**src/rtl/spi_peripheral.sv**
```systemverilog
// SPI peripheral (mode 0, LSB-first) oversampled by the local clock: receives LEN_RX bits,
// then returns LEN_TX bits from a one-deep response holding register.
module spi_peripheral #(
    parameter int                LEN_RX     = 8,
    parameter int                LEN_TX     = 8,
    parameter logic [LEN_TX-1:0] TX_DEFAULT = '1
) (
    input  logic              clk,
    input  logic              rst,
    input  logic              SCK,
    input  logic              CS_n,
    input  logic              COPI,
    output logic              CIPO,
    output logic              CIPO_oe,
    output logic [LEN_RX-1:0] rx_data,
    output logic              rx_valid,
    input  logic [LEN_TX-1:0] tx_data,
    input  logic              tx_valid,
    output logic              tx_ready,
    output logic              tx_underrun,
    output logic              frame_err
);

    localparam int MAXLEN = (LEN_RX > LEN_TX) ? LEN_RX : LEN_TX;
    localparam int CNT_W  = $clog2(MAXLEN + 1);

    typedef enum logic [1:0] {IDLE, RX, TX, DONE} state_t;

    // Input synchronisers; sck_p2_q is the delayed copy used for edge detection
    logic sck_p0_q, sck_p1_q, sck_p2_q;
    logic cs_p0_q, cs_p1_q;
    logic copi_p0_q, copi_p1_q;

    logic s_sck, s_sck_d, s_cs_n, s_copi;
    logic sck_rise, sck_fall;

    state_t              state_q, state_d;
    logic [CNT_W-1:0]    cnt_q, cnt_d;
    logic [LEN_RX-2:0]   rx_part_q, rx_part_d;
    logic [LEN_RX-1:0]   rx_data_q, rx_data_d;
    logic [LEN_RX-1:0]   rx_word;
    logic [LEN_TX-1:0]   tx_shift_q, tx_shift_d;
    logic                tx_started_q, tx_started_d;
    logic [LEN_TX-1:0]   hold_q, hold_d;
    logic                ready_q, ready_d;
    logic                rx_valid_q, rx_valid_d;
    logic                underrun_q, underrun_d;
    logic                ferr_q, ferr_d;

    assign s_sck    = sck_p1_q;
    assign s_sck_d  = sck_p2_q;
    assign s_cs_n   = cs_p1_q;
    assign s_copi   = copi_p1_q;
    assign sck_rise = s_sck & ~s_sck_d;
    assign sck_fall = ~s_sck & s_sck_d;

    always_comb begin
        state_d      = state_q;
        cnt_d        = cnt_q;
        rx_part_d    = rx_part_q;
        rx_data_d    = rx_data_q;
        tx_shift_d   = tx_shift_q;
        tx_started_d = tx_started_q;
        hold_d       = hold_q;
        ready_d      = ready_q;
        rx_valid_d   = 1'b0;
        underrun_d   = 1'b0;
        ferr_d       = 1'b0;
        rx_word      = {s_copi, rx_part_q};

        if (tx_valid && ready_q) begin
            hold_d  = tx_data;
            ready_d = 1'b0;
        end

        case (state_q)
            IDLE: begin
                if (!s_cs_n) begin
                    state_d = RX;
                    cnt_d   = '0;
                end
            end
            RX: begin
                // CS_n deassertion takes priority over a coincident SCK rise
                if (s_cs_n) begin
                    ferr_d  = 1'b1;
                    state_d = IDLE;
                    cnt_d   = '0;
                end else if (sck_rise) begin
                    rx_part_d = rx_word[LEN_RX-1:1];
                    cnt_d     = cnt_q + 1'b1;
                    if (cnt_q == CNT_W'(LEN_RX - 1)) begin
                        rx_data_d    = rx_word;
                        rx_valid_d   = 1'b1;
                        cnt_d        = '0;
                        state_d      = TX;
                        tx_started_d = 1'b0;
                        if (ready_q) begin
                            tx_shift_d = TX_DEFAULT;
                            underrun_d = 1'b1;
                        end else begin
                            tx_shift_d = hold_q;
                            ready_d    = 1'b1;
                        end
                    end
                end
            end
            TX: begin
                if (s_cs_n) begin
                    ferr_d  = 1'b1;
                    state_d = IDLE;
                    cnt_d   = '0;
                end else begin
                    // The fall trailing the last RX bit must not consume TX bit 0
                    if (sck_fall && tx_started_q) begin
                        tx_shift_d = tx_shift_q >> 1;
                    end
                    if (sck_rise) begin
                        tx_started_d = 1'b1;
                        cnt_d        = cnt_q + 1'b1;
                        if (cnt_q == CNT_W'(LEN_TX - 1)) begin
                            cnt_d   = '0;
                            state_d = DONE;
                        end
                    end
                end
            end
            DONE: begin
                if (s_cs_n) begin
                    state_d = IDLE;
                end
            end
            default: state_d = IDLE;
        endcase
    end

    always_ff @(posedge clk or posedge rst) begin
        if (rst) begin
            sck_p0_q     <= 1'b1;
            sck_p1_q     <= 1'b1;
            sck_p2_q     <= 1'b1;
            cs_p0_q      <= 1'b1;
            cs_p1_q      <= 1'b1;
            copi_p0_q    <= 1'b0;
            copi_p1_q    <= 1'b0;
            state_q      <= IDLE;
            cnt_q        <= '0;
            rx_part_q    <= '0;
            rx_data_q    <= '0;
            tx_shift_q   <= '0;
            tx_started_q <= 1'b0;
            hold_q       <= '0;
            ready_q      <= 1'b1;
            rx_valid_q   <= 1'b0;
            underrun_q   <= 1'b0;
            ferr_q       <= 1'b0;
        end else begin
            sck_p0_q     <= SCK;
            sck_p1_q     <= sck_p0_q;
            sck_p2_q     <= sck_p1_q;
            cs_p0_q      <= CS_n;
            cs_p1_q      <= cs_p0_q;
            copi_p0_q    <= COPI;
            copi_p1_q    <= copi_p0_q;
            state_q      <= state_d;
            cnt_q        <= cnt_d;
            rx_part_q    <= rx_part_d;
            rx_data_q    <= rx_data_d;
            tx_shift_q   <= tx_shift_d;
            tx_started_q <= tx_started_d;
            hold_q       <= hold_d;
            ready_q      <= ready_d;
            rx_valid_q   <= rx_valid_d;
            underrun_q   <= underrun_d;
            ferr_q       <= ferr_d;
        end
    end

    assign CIPO_oe     = (state_q == TX);
    assign CIPO        = (state_q == TX) & tx_shift_q[0];
    assign rx_data     = rx_data_q;
    assign rx_valid    = rx_valid_q;
    assign tx_ready    = ready_q;
    assign tx_underrun = underrun_q;
    assign frame_err   = ferr_q;

endmodule

```
**config.mk**
```make
export PLATFORM = ihp-sg13g2
export DESIGN_NAME = spi_peripheral
export DESIGN_NICKNAME = d
export VERILOG_FILES = /design/src/rtl/spi_peripheral.sv
export SDC_FILE = /design/constraint.sdc
export NUM_CORES = 1
export LEC_CHECK = 0
export ABC_AREA = 1
export BUFFER_PORTS_ARGS = -buffer_cell sg13g2_buf_2
export CELL_PAD_IN_SITES_DETAIL_PLACEMENT = 1
export CELL_PAD_IN_SITES_GLOBAL_PLACEMENT = 2
export CORE_MARGIN = 24
export CORE_UTILIZATION = 42
export CTS_BUF_LIST = sg13g2_buf_2 sg13g2_buf_4 sg13g2_buf_8
export DETAILED_ROUTE_END_ITERATION = 8
export GPL_TIMING_DRIVEN = 1
export PLACE_DENSITY_LB_ADDON = 0.2
export SLEW_MARGIN = 20
export SYNTH_ARGS = -nofsm -noshare
export SYNTH_HDL_FRONTEND = slang
export SYNTH_SLANG_ARGS = --single-unit
```
**constraint.sdc**
```tcl
create_clock -name clk -period 3.2 [get_ports clk]
set_input_delay 0.32 -clock clk [delete_from_list [all_inputs] [get_ports clk]]
set_output_delay 0.32 -clock clk [all_outputs]
set_load 0.01 [all_outputs]
```
==> results of run 1 <==
routing by layer:
layer   vias to the layer above  routed length [um]  GRT usage (%)
Metal5                        -                   0              0
Metal4                        0                  11              0
Metal3                        4                3016          7.671
Metal2                      682                3306          10.58
Metal1                      880                   -              -
worst max-delay path, stage by stage (launching register included):
cell	delay [ns]
dfrbpq_1	0.23
inv_1	0.07
nor2_2	0.16
buf_1	0.19
buf_2	0.12
stage by stage:
stage                     cell area, um2  hold WS, ns  setup WS, ns  utilization [%]
after CTS                           4355       0.1669         1.843            49.75
final                               4355       0.1769         1.873            49.75
after detailed placement            4186       0.1858         1.819            47.82
after global placement              4186       0.1848         1.836            47.82
after global routing                4355       0.1446         1.701            49.75
after floorplan                     3915       0.1836         1.815                -
how the worst max path moves through the flow:
| stage | end | slack (ns) | cells after the start |
|---|---|---|---|
| global route | tx_shift_q[5]$_DFFE_PP0P_ | 1.70 | 7 |
| global placement | rx_data[0]$_DFFE_PP0P_ | 1.84 | 5 |
| finish | CIPO_oe | 1.87 | 4 |
| detailed placement | cnt_q[1]$_DFFE_PP0P_ | 1.82 | 5 |
| CTS | CIPO_oe | 1.84 | 4 |
| floorplan | cnt_q[0]$_DFFE_PP0P_ | 1.82 | 1 |
state kept, by name, summed over array words and instances (netlist names), 2 cells and up:
register / cells
rx_data: 8
state_q: 2
rx_part_q: 7
cnt_q: 4
tx_shift_q: 8
hold_q: 8
logic make-up after synthesis:
family | after synthesis
AOI/OAI and AO/OA | 31
xor gates and xnor gates | 1
buffers and inverters | 34
DFF | 49
and+or+nand+nor | 119
Yosys cell counts, drive strengths merged:
library cell | number | share of area (%)
inv | 26 | 3.9
xnor2 | 1 | 0.37
nand2b | 1 | 0.23
nor2 | 27 | 5.7
buf | 8 | 2.5
nor3 | 2 | 0.46
dfrbpq | 49 | 61
nand4 | 8 | 2.2
nand3 | 8 | 1.9
o21ai | 12 | 2.8
a21oi | 19 | 4.5
nand2 | 71 | 14
nor2b | 2 | 0.46
power by group through the flow:
| stage | sequential, mW | combinational, mW | clock [mW] |
|---|---|---|---|
| finish | 0.865 | 0.0527 | 0.242 |
| global route | 0.867 | 0.0613 | 0.279 |
| CTS | 0.865 | 0.0540 | 0.251 |
| detailed placement | 0.876 | 0.0537 | 0 |
| global placement | 0.876 | 0.0517 | 0 |
| floorplan | 0.873 | 0.0371 | 0 |
cell type report:
cell class,instances,area (um2),area share [%]
Clock buffer,9,130.6,3.000
Inverter,26,152.4,3.500
Sequential cell,49,2400,55.12
Clock inverter,7,38.10,0.8750
Timing Repair Buffer,44,368.3,8.458
Multi-Input combinational cell,151,1265,29.04
==> run_results.csv, run 1 <==
group,metric,value,unit
outcome,status,"completed",
clock_network,clockRootBuffer,"buf_4",
clock_network,cts.path.max_buffers,2,
place,port_buffers,27,
clock_network,cts_setup_buffers,0,
route,totalWireLength,6335,um
cells_and_area,drive_gt1_share,18.18,%
min_path,hold_start,"COPI",
route,drtIter0Drc,82,
place,dp_cells,270,
global_routing,grt_pass1_vias,1770,
clock_network,post_cts_resized,0,
sta,fin_crit,1.327,ns
power_and_ir_drop,leakage,265.1,nW
sta,post-route-period-util,41.48,%
critical_path,startpoint,"state_q[1]$_DFFE_PP0P_",
floorplanning,die_h,144.6,um
route,num_vias,1566,
min_path,holdPathStages,1,
cells_and_area,num_antenna_cells,0,
cells_and_area,syn2layout_area_growth,11.21,%
cells_and_area,layout_common_cells,"nand2_1 (65), dfrbpq_1 (49), inv_1 (31)",
synth,synth_warnings,1,
critical_path,crit_type,"register to output pin",
synth,ys_types,19,
synth,synth-compound-area-share,7.322,%
synth,syn_inst,234,
clock_network,postCtsHoldBufs,0,
critical_path,cp.required,2.88,ns
sta,rsz0062_at_grt,"false",
global_routing,grtUsageTotal,4.485,%
sta,finalSetupTns,0,ns
critical_path,crit_path_max_fanout,7,
sta,relSlewSlack,86.81,%
route,antenna_left,0,
clock_network,cts_tree,"built",
synth,yosysSeqAreaShare,61.31,%
critical_path,r2r-end,"tx_shift_q[2]$_DFFE_PP0P_",
floorplanning,die_x,144.6,um
critical_path,reg2reg_slack,1.89,ns
synth,synth_xor_area_share,0.3707,%
place,hpwlAfterDp,4879,um
route,route.detailed.drc,0,
power_and_ir_drop,power,1.160,mW
synth,synth_mux_area_share,0,%
cells_and_area,n_fill_cell,603,
sta,hold_violations,0,
sta,drv_fanout,0,
synth,ys_ff_latch,49,
power_and_ir_drop,pwr-share-clk,20.9,%
global_routing,overflow,0,
power_and_ir_drop,combinationalPowerShare,4.5,%
route,viasPerCell,5.476,
synth,syn_area,3915,um2
synth,synthSimpleGateAreaFrac,24.61,%
cells_and_area,layout_commonest_cell,"nand2_1",
floorplanning,row_count,24,
floorplanning,n_tap_cell,0,
global_routing,grt_max_degree,9,
power_and_ir_drop,power.switching,0.1776,mW
flow_run,maxCapViolCount,0,
clock_network,cts_buffers,9,
power_and_ir_drop,power.internal,0.9824,mW
cells_and_area,nNetsFinal,295,
sta,timing.fmax,753.4,MHz
place,gp_congestion,0.4792,
critical_path,r2r_start,"state_q[1]$_DFFE_PP0P_",
min_path,hp-class,"primary input to register",
floorplanning,start_util,44.73,%
global_routing,grt_pass1_wl,10550,um
floorplanning,io_pins,28,
synth,avgSynthCellArea,16.73,um2
cells_and_area,layout.cells.non_filler,286,
synth,synth_comb_area_leader,"simple AND/OR/NAND/NOR gates",
sta,setup_viol,0,
critical_path,end_kind,"output pin",
power_and_ir_drop,power_density,266.5,nW/um2
route,post_drt_wl_per_cell,22.15,um
clock_network,clk_pin_slew,0.05,ns
critical_path,crit_arrival,1.01,ns
synth,syn-num-nets,248,
critical_path,worstRegToRegCells,7,
global_routing,antenna_found_initial,0,
power_and_ir_drop,seqPwrFrac,74.6,%
min_path,min_to,"copi_p0_q$_DFF_PP0_",
sta,drv_slew,0,
critical_path,cp-start-kind,"register",
clock_network,cts.sinks,49,
power_and_ir_drop,irDropWorstVdd,4.890,mV
floorplanning,dieArea,20900,um2
sta,skew,0.003383,ns
sta,tightestPinTransition,0.3306,ns
power_and_ir_drop,sw_frac_of_total,15.31,%
clock_network,clock_latency,0.23,ns
floorplanning,core-area,8753,um2
route,first_pass_iters,4,
clock_network,htreeDepth,3,
(Power assumes the default switching activity.)
==> inputs of run 2 (changes only) <==
--- a/config.mk
+++ b/config.mk
@@ -10,7 +10,7 @@
 export CELL_PAD_IN_SITES_DETAIL_PLACEMENT = 1
 export CELL_PAD_IN_SITES_GLOBAL_PLACEMENT = 2
 export CORE_MARGIN = 24
-export CORE_UTILIZATION = 42
+export CORE_UTILIZATION = 39
 export CTS_BUF_LIST = sg13g2_buf_2 sg13g2_buf_4 sg13g2_buf_8
 export DETAILED_ROUTE_END_ITERATION = 8
 export GPL_TIMING_DRIVEN = 1
==> constraint.sdc (replaced) <==
create_clock -name clk -period 1.4 [get_ports clk]
set_input_delay 0.14 -clock clk [delete_from_list [all_inputs] [get_ports clk]]
set_output_delay 0.14 -clock clk [all_outputs]
set_load 0.01 [all_outputs]
==> run 2 against run 1 <==
Sequential power grew 130%. Critical endpoint is now tx_shift_q[1]$_DFFE_PP0P_. Utilization shrank 3.1 points. Register-to-register slack lost 1.7 ns. Worst setup slack lost 1.6 ns. Final area grew 1.2%. Critical path depth grew 3. Non-clock buffer count grew 4. Highest routed layer unchanged.
==> run_results.csv, run 2 (synthesis gave the netlist of run 1 again) <==
group,metric,value,unit
global_routing,grt_pass1_wl,10960,um
floorplanning,row_count,25,
power_and_ir_drop,leakage,305.4,nW
sta,post-route-period-util,82.88,%
critical_path,crit_type,"register to register",
cells_and_area,drive_gt1_share,18.62,%
outcome,status,"completed",
sta,skew,0.008185,ns
sta,setup_viol,0,
floorplanning,core-area,9435,um2
global_routing,antenna_found_initial,0,
sta,fin_crit,1.160,ns
floorplanning,io_pins,28,
route,first_pass_iters,4,
clock_network,cts_tree,"built",
place,hpwlAfterDp,5073,um
power_and_ir_drop,power.switching,0.4205,mW
power_and_ir_drop,seqPwrFrac,74.0,%
power_and_ir_drop,irDropWorstVdd,6.483,mV
critical_path,cpMostUsedCell,"nor2_2",
clock_network,cts.path.max_buffers,2,
cells_and_area,nNetsFinal,299,
route,post_drt_wl_per_cell,22.79,um
power_and_ir_drop,combinationalPowerShare,4.7,%
clock_network,htreeDepth,3,
clock_network,cts_buffers,9,
place,gp_congestion,0.4889,
route,antenna_left,0,
power_and_ir_drop,power.internal,2.250,mW
critical_path,crit_chain,"inv_1 > nor2_2 > nor2_2 > nor2_2 > buf_1 > nand4_1 > nand2_1",
route,route.detailed.drc,0,
floorplanning,die_x,148.2,um
place,dp_cells,272,
global_routing,grtUsageTotal,4.457,%
cells_and_area,syn2layout_area_growth,12.51,%
critical_path,cp-start-kind,"register",
floorplanning,n_tap_cell,0,
place,port_buffers,27,
sta,drv_slew,0,
route,num_vias,1582,
clock_network,post_cts_resized,0,
cells_and_area,layout_common_cells,"nand2_1 (65), dfrbpq_1 (49), inv_1 (31)",
clock_network,clockRootBuffer,"buf_4",
power_and_ir_drop,pwr-share-clk,21.3,%
cells_and_area,n_fill_cell,661,
route,totalWireLength,6608,um
critical_path,worst-path-buf-inv,2,
route,viasPerCell,5.455,
flow_run,maxCapViolCount,0,
clock_network,cts.sinks,49,
global_routing,grt_pass1_vias,1836,
critical_path,crit_path_max_incr_delay,0.23,ns
sta,timing.fmax,861.8,MHz
global_routing,grt_max_degree,9,
clock_network,clk_pin_slew,0.05,ns
critical_path,reg2reg_slack,0.24,ns
clock_network,clock_latency,0.23,ns
floorplanning,die_h,148.2,um
cells_and_area,layout_commonest_cell,"nand2_1",
global_routing,overflow,0,
power_and_ir_drop,sw_frac_of_total,15.75,%
power_and_ir_drop,power_density,606.2,nW/um2
sta,tightestPinTransition,0.2856,ns
critical_path,crit_path_max_fanout,8,
min_path,hp-class,"primary input to register",
sta,drv_fanout,0,
route,drtIter0Drc,63,
sta,finalSetupTns,0,ns
sta,relSlewSlack,88.61,%
critical_path,crit_arrival,1.27,ns
critical_path,cp_top_family,"simple AND/OR/NAND/NOR gates",
sta,rsz0062_at_grt,"false",
sta,hold_violations,0,
cells_and_area,layout.cells.non_filler,290,
critical_path,cp.required,1.51,ns
floorplanning,start_util,41.50,%
cells_and_area,num_antenna_cells,0,
critical_path,crit_path_top_delay_cell,"dfrbpq_1",
critical_path,end_kind,"register",
floorplanning,dieArea,21960,um2
run 2: changes by cell type in the layout (fill, tap and decap cells not counted):
cell           change
buf_2              +2
dlygate4sd3_1      +2
run 2: what timing repair did:
action	4_1_cts	5_1_grt
endpoints found under the hold margin	1	1
hold buffers	1	1
setup buffers	0	0
run 2: power by group through the flow:
stage / registers (mW) / clock network, mW / logic, mW
after global placement: 2.00 / 0 / 0.122
after global routing: 1.98 / 0.636 / 0.147
after detailed placement: 2.00 / 0 / 0.124
after CTS: 1.98 / 0.590 / 0.127
after floorplan: 2.00 / 0 / 0.0849
final: 1.98 / 0.567 / 0.126
run 2: stage by stage:
| step | cell area (um2) | setup slack, ns | util (%) | power, mW | hold slack (ns) |
|---|---|---|---|---|---|
| finish | 4405 | 0.2397 | 46.69 | 2.670 | 0.02549 |
| global route | 4405 | 0.06938 | 46.69 | 2.764 | 0.005122 |
| detailed placement | 4204 | 0.2412 | 44.56 | 2.127 | 0.1848 |
| CTS | 4389 | 0.2230 | 46.52 | 2.694 | 0.009780 |
| floorplan | 3915 | 0.1954 | - | 2.080 | 0.1722 |
| global placement | 4204 | 0.2645 | 44.56 | 2.121 | 0.1842 |
run 2: layer usage:
metal | vias up | routed length, um | global-route usage (%)
Metal1 | 891 | - | -
Metal2 | 686 | 3410 | 10.20
Metal3 | 5 | 3181 | 7.857
Metal4 | 0 | 16 | 0
Metal5 | - | 0 | 0
run 2: worst register-to-register path, delay by kind of cell, from the launching register on:
| kind | cells | stage delay [ns] |
|---|---|---|
| buffers and inverters | 2 | 0.26 |
| flip-flops | 1 | 0.23 |
| AND/OR/NAND/NOR | 5 | 0.54 |
run 2: cell type report:
class | instances | area [um2] | area share, %
Clock buffer | 9 | 130.6 | 2.965
Clock inverter | 7 | 38.10 | 0.8649
Inverter | 26 | 152.4 | 3.460
Multi-Input combinational cell | 151 | 1265 | 28.71
Sequential cell | 49 | 2400 | 54.49
Timing Repair Buffer | 48 | 419.1 | 9.514
run 2: final timing paths:
kind	startpoint	end	cells past startpoint
max reg2reg	state_q[1]$_DFFE_PP0P_	tx_shift_q[1]$_DFFE_PP0P_	7
max	state_q[1]$_DFFE_PP0P_	tx_shift_q[1]$_DFFE_PP0P_	7
max in group asynchronous	rst	rx_valid$_DFF_PP0_	4
min	CS_n	cs_p0_q$_DFF_PP1_	2
min in group asynchronous	rst	tx_underrun$_DFF_PP0_	2
min reg2reg	cs_p0_q$_DFF_PP1_	cs_p1_q$_DFF_PP1_	0
==> inputs of run 3 (changes only) <==
==> constraint.sdc (replaced) <==
create_clock -name clk -period 1.1 [get_ports clk]
set_input_delay 0.11 -clock clk [delete_from_list [all_inputs] [get_ports clk]]
set_output_delay 0.11 -clock clk [all_outputs]
set_load 0.01 [all_outputs]
==> run 3 against run 2 <==
Clock power up 28%. Flip-flop and latch count unchanged. Sequential share of layout area down 1.8 points. Count of clock-buffer cells in the layout unchanged. Via count up 4.3%. Die area did not move.
==> run_results.csv, run 3 (synthesis gave the netlist of run 1 again) <==
group,metric,value,unit
global_routing,antenna_found_initial,0,
route,viasPerCell,5.446,
cells_and_area,n_fill_cell,659,
flow_run,maxCapViolCount,0,
global_routing,use_metal2,10.77,%
place,gp_congestion,0.4961,
cells_and_area,nNetsFinal,312,
critical_path,end_kind,"register",
sta,skew,0.007152,ns
global_routing,grt_pass1_wl,11160,um
global_routing,grtUsageTotal,4.576,%
floorplanning,die_x,148.2,um
clock_network,clk_pin_slew,0.05,ns
sta,fin_crit,1.010,ns
place,dp_cells,278,
outcome,status,"completed",
sta,timing.fmax,990.1,MHz
global_routing,top_usage_layer,"Metal2",
floorplanning,row_count,25,
clock_network,cts_tree,"built",
floorplanning,die_h,148.2,um
route,antenna_left,0,
place,placed_area,4275,um2
critical_path,cp.required,1.23,ns
sta,setup_viol,0,
sta,drv_slew,0,
floorplanning,core-area,9435,um2
cells_and_area,layout.cells.non_filler,303,
sta,post-route-period-util,91.82,%
critical_path,crit_path_max_fanout,8,
sta,tightestPinTransition,0.2835,ns
sta,drv_fanout,0,
place,port_buffers,27,
route,first_pass_iters,4,
route,totalWireLength,6814,um
power_and_ir_drop,power,3.417,mW
critical_path,cp-start-kind,"register",
power_and_ir_drop,power_density,748.0,nW/um2
clock_network,htreeDepth,3,
clock_network,clockRootBuffer,"buf_4",
route,num_vias,1650,
route,drtIter0Drc,76,
cells_and_area,design_area,4569,um2
sta,rsz0062_at_grt,"false",
sta,hold_ws,0.04871,ns
floorplanning,start_util,41.50,%
sta,hold_violations,0,
clock_network,cts.path.max_buffers,2,
cells_and_area,layout_common_cells,"nand2_1 (63), dfrbpq_1 (46), buf_2 (33)",
power_and_ir_drop,irDropWorstVdd,7.983,mV
clock_network,cts_buffers,9,
route,route.detailed.drc,0,
sta,finalSetupTns,0,ns
route,post_drt_wl_per_cell,22.49,um
global_routing,overflow,0,
cells_and_area,syn2layout_area_growth,16.68,%
global_routing,gr-usage-metal3,7.841,%
global_routing,metal4_usage,0,%
clock_network,clock_latency,0.24,ns
place,hpwlAfterDp,5082,um
floorplanning,dieArea,21960,um2
min_path,hp-class,"primary input to register",
global_routing,grt_pass1_vias,1891,
global_routing,grt_max_degree,9,
sta,relSlewSlack,88.69,%
floorplanning,io_pins,28,
cells_and_area,drive_gt1_share,22.44,%
power_and_ir_drop,leakage,297.3,nW
cells_and_area,num_antenna_cells,0,
critical_path,crit_arrival,1.14,ns
critical_path,crit_type,"register to register",
cells_and_area,layout_commonest_cell,"nand2_1",
clock_network,cts.sinks,49,
floorplanning,n_tap_cell,0,
==> run 3: report_power, final <==
group          total [mW]  internal, mW  switching [mW]
clock network       0.724         0.321           0.403
logic               0.177        0.0760           0.101
registers            2.52          2.48          0.0382
==> run 3: final timing paths <==
kind / endpoint / from / slack, ns / cells past startpoint
setup / recovery: tx_shift_q[4]$_DFFE_PP0P_ / state_q[0]$_DFFE_PP0P_ / 0.09 / 8
hold / removal: hold_q[3]$_DFFE_PP0P_ / tx_data[3] / 0.05 / 3
setup reg to reg: tx_shift_q[4]$_DFFE_PP0P_ / state_q[0]$_DFFE_PP0P_ / 0.09 / 8
hold reg to reg: cs_p1_q$_DFF_PP1_ / cs_p0_q$_DFF_PP1_ / 0.20 / 0
max in group asynchronous: rx_data[2]$_DFFE_PP0P_ / rst / 0.58 / 4
min in group asynchronous: hold_q[1]$_DFFE_PP0P_ / rst / 0.14 / 2
==> run 3: layout make-up <==
type                            count  area (um2)  share of cell area [%]
Inverter                           26       154.2                   3.376
Sequential cell                    49        2406                   52.66
Clock inverter                      7       38.10                  0.8340
Multi-Input combinational cell    151        1279                   28.00
Clock buffer                        9       130.6                   2.859
Timing Repair Buffer               61       560.7                   12.27
==> run 3: stage by stage <==
| stage | util, % | setup WS, ns |
|---|---|---|
| 5_1_grt | 48.42 | 0.002277 |
| 2_1_floorplan | - | 0.2169 |
| 4_1_cts | 47.67 | 0.01912 |
| 3_5_place_dp | 45.31 | 0.02017 |
| 3_3_place_gp | 45.31 | 0.02654 |
| 6_report | 48.42 | 0.09000 |
==> run 3: metal layers <==
metal / wire, um / vias to the layer above
Metal1: - / 916
Metal2: 3547 / 734
Metal3: 3266 / 0
Metal4: 0 / 0
Metal5: 0 / -
==> run 3: critical path, stage by stage, from the launching register on <==
cell      delay, ns
dfrbpq_2       0.23
inv_4          0.04
nor2_2         0.09
nor2_2         0.07
nor2_2         0.13
nand3_1        0.10
buf_2          0.14
nand2_1        0.05
nand2_1        0.05
==> run 3: repair_timing <==
item                                    in CTS  in global routing
endpoints found under the hold margin        3                  0
gates cloned                                 0                  0
setup buffers                                0                  6
endpoints found under the setup margin       2                 26
hold buffers                                 3                  0
pin swaps                                    0                  4
resized for setup                            2                  7
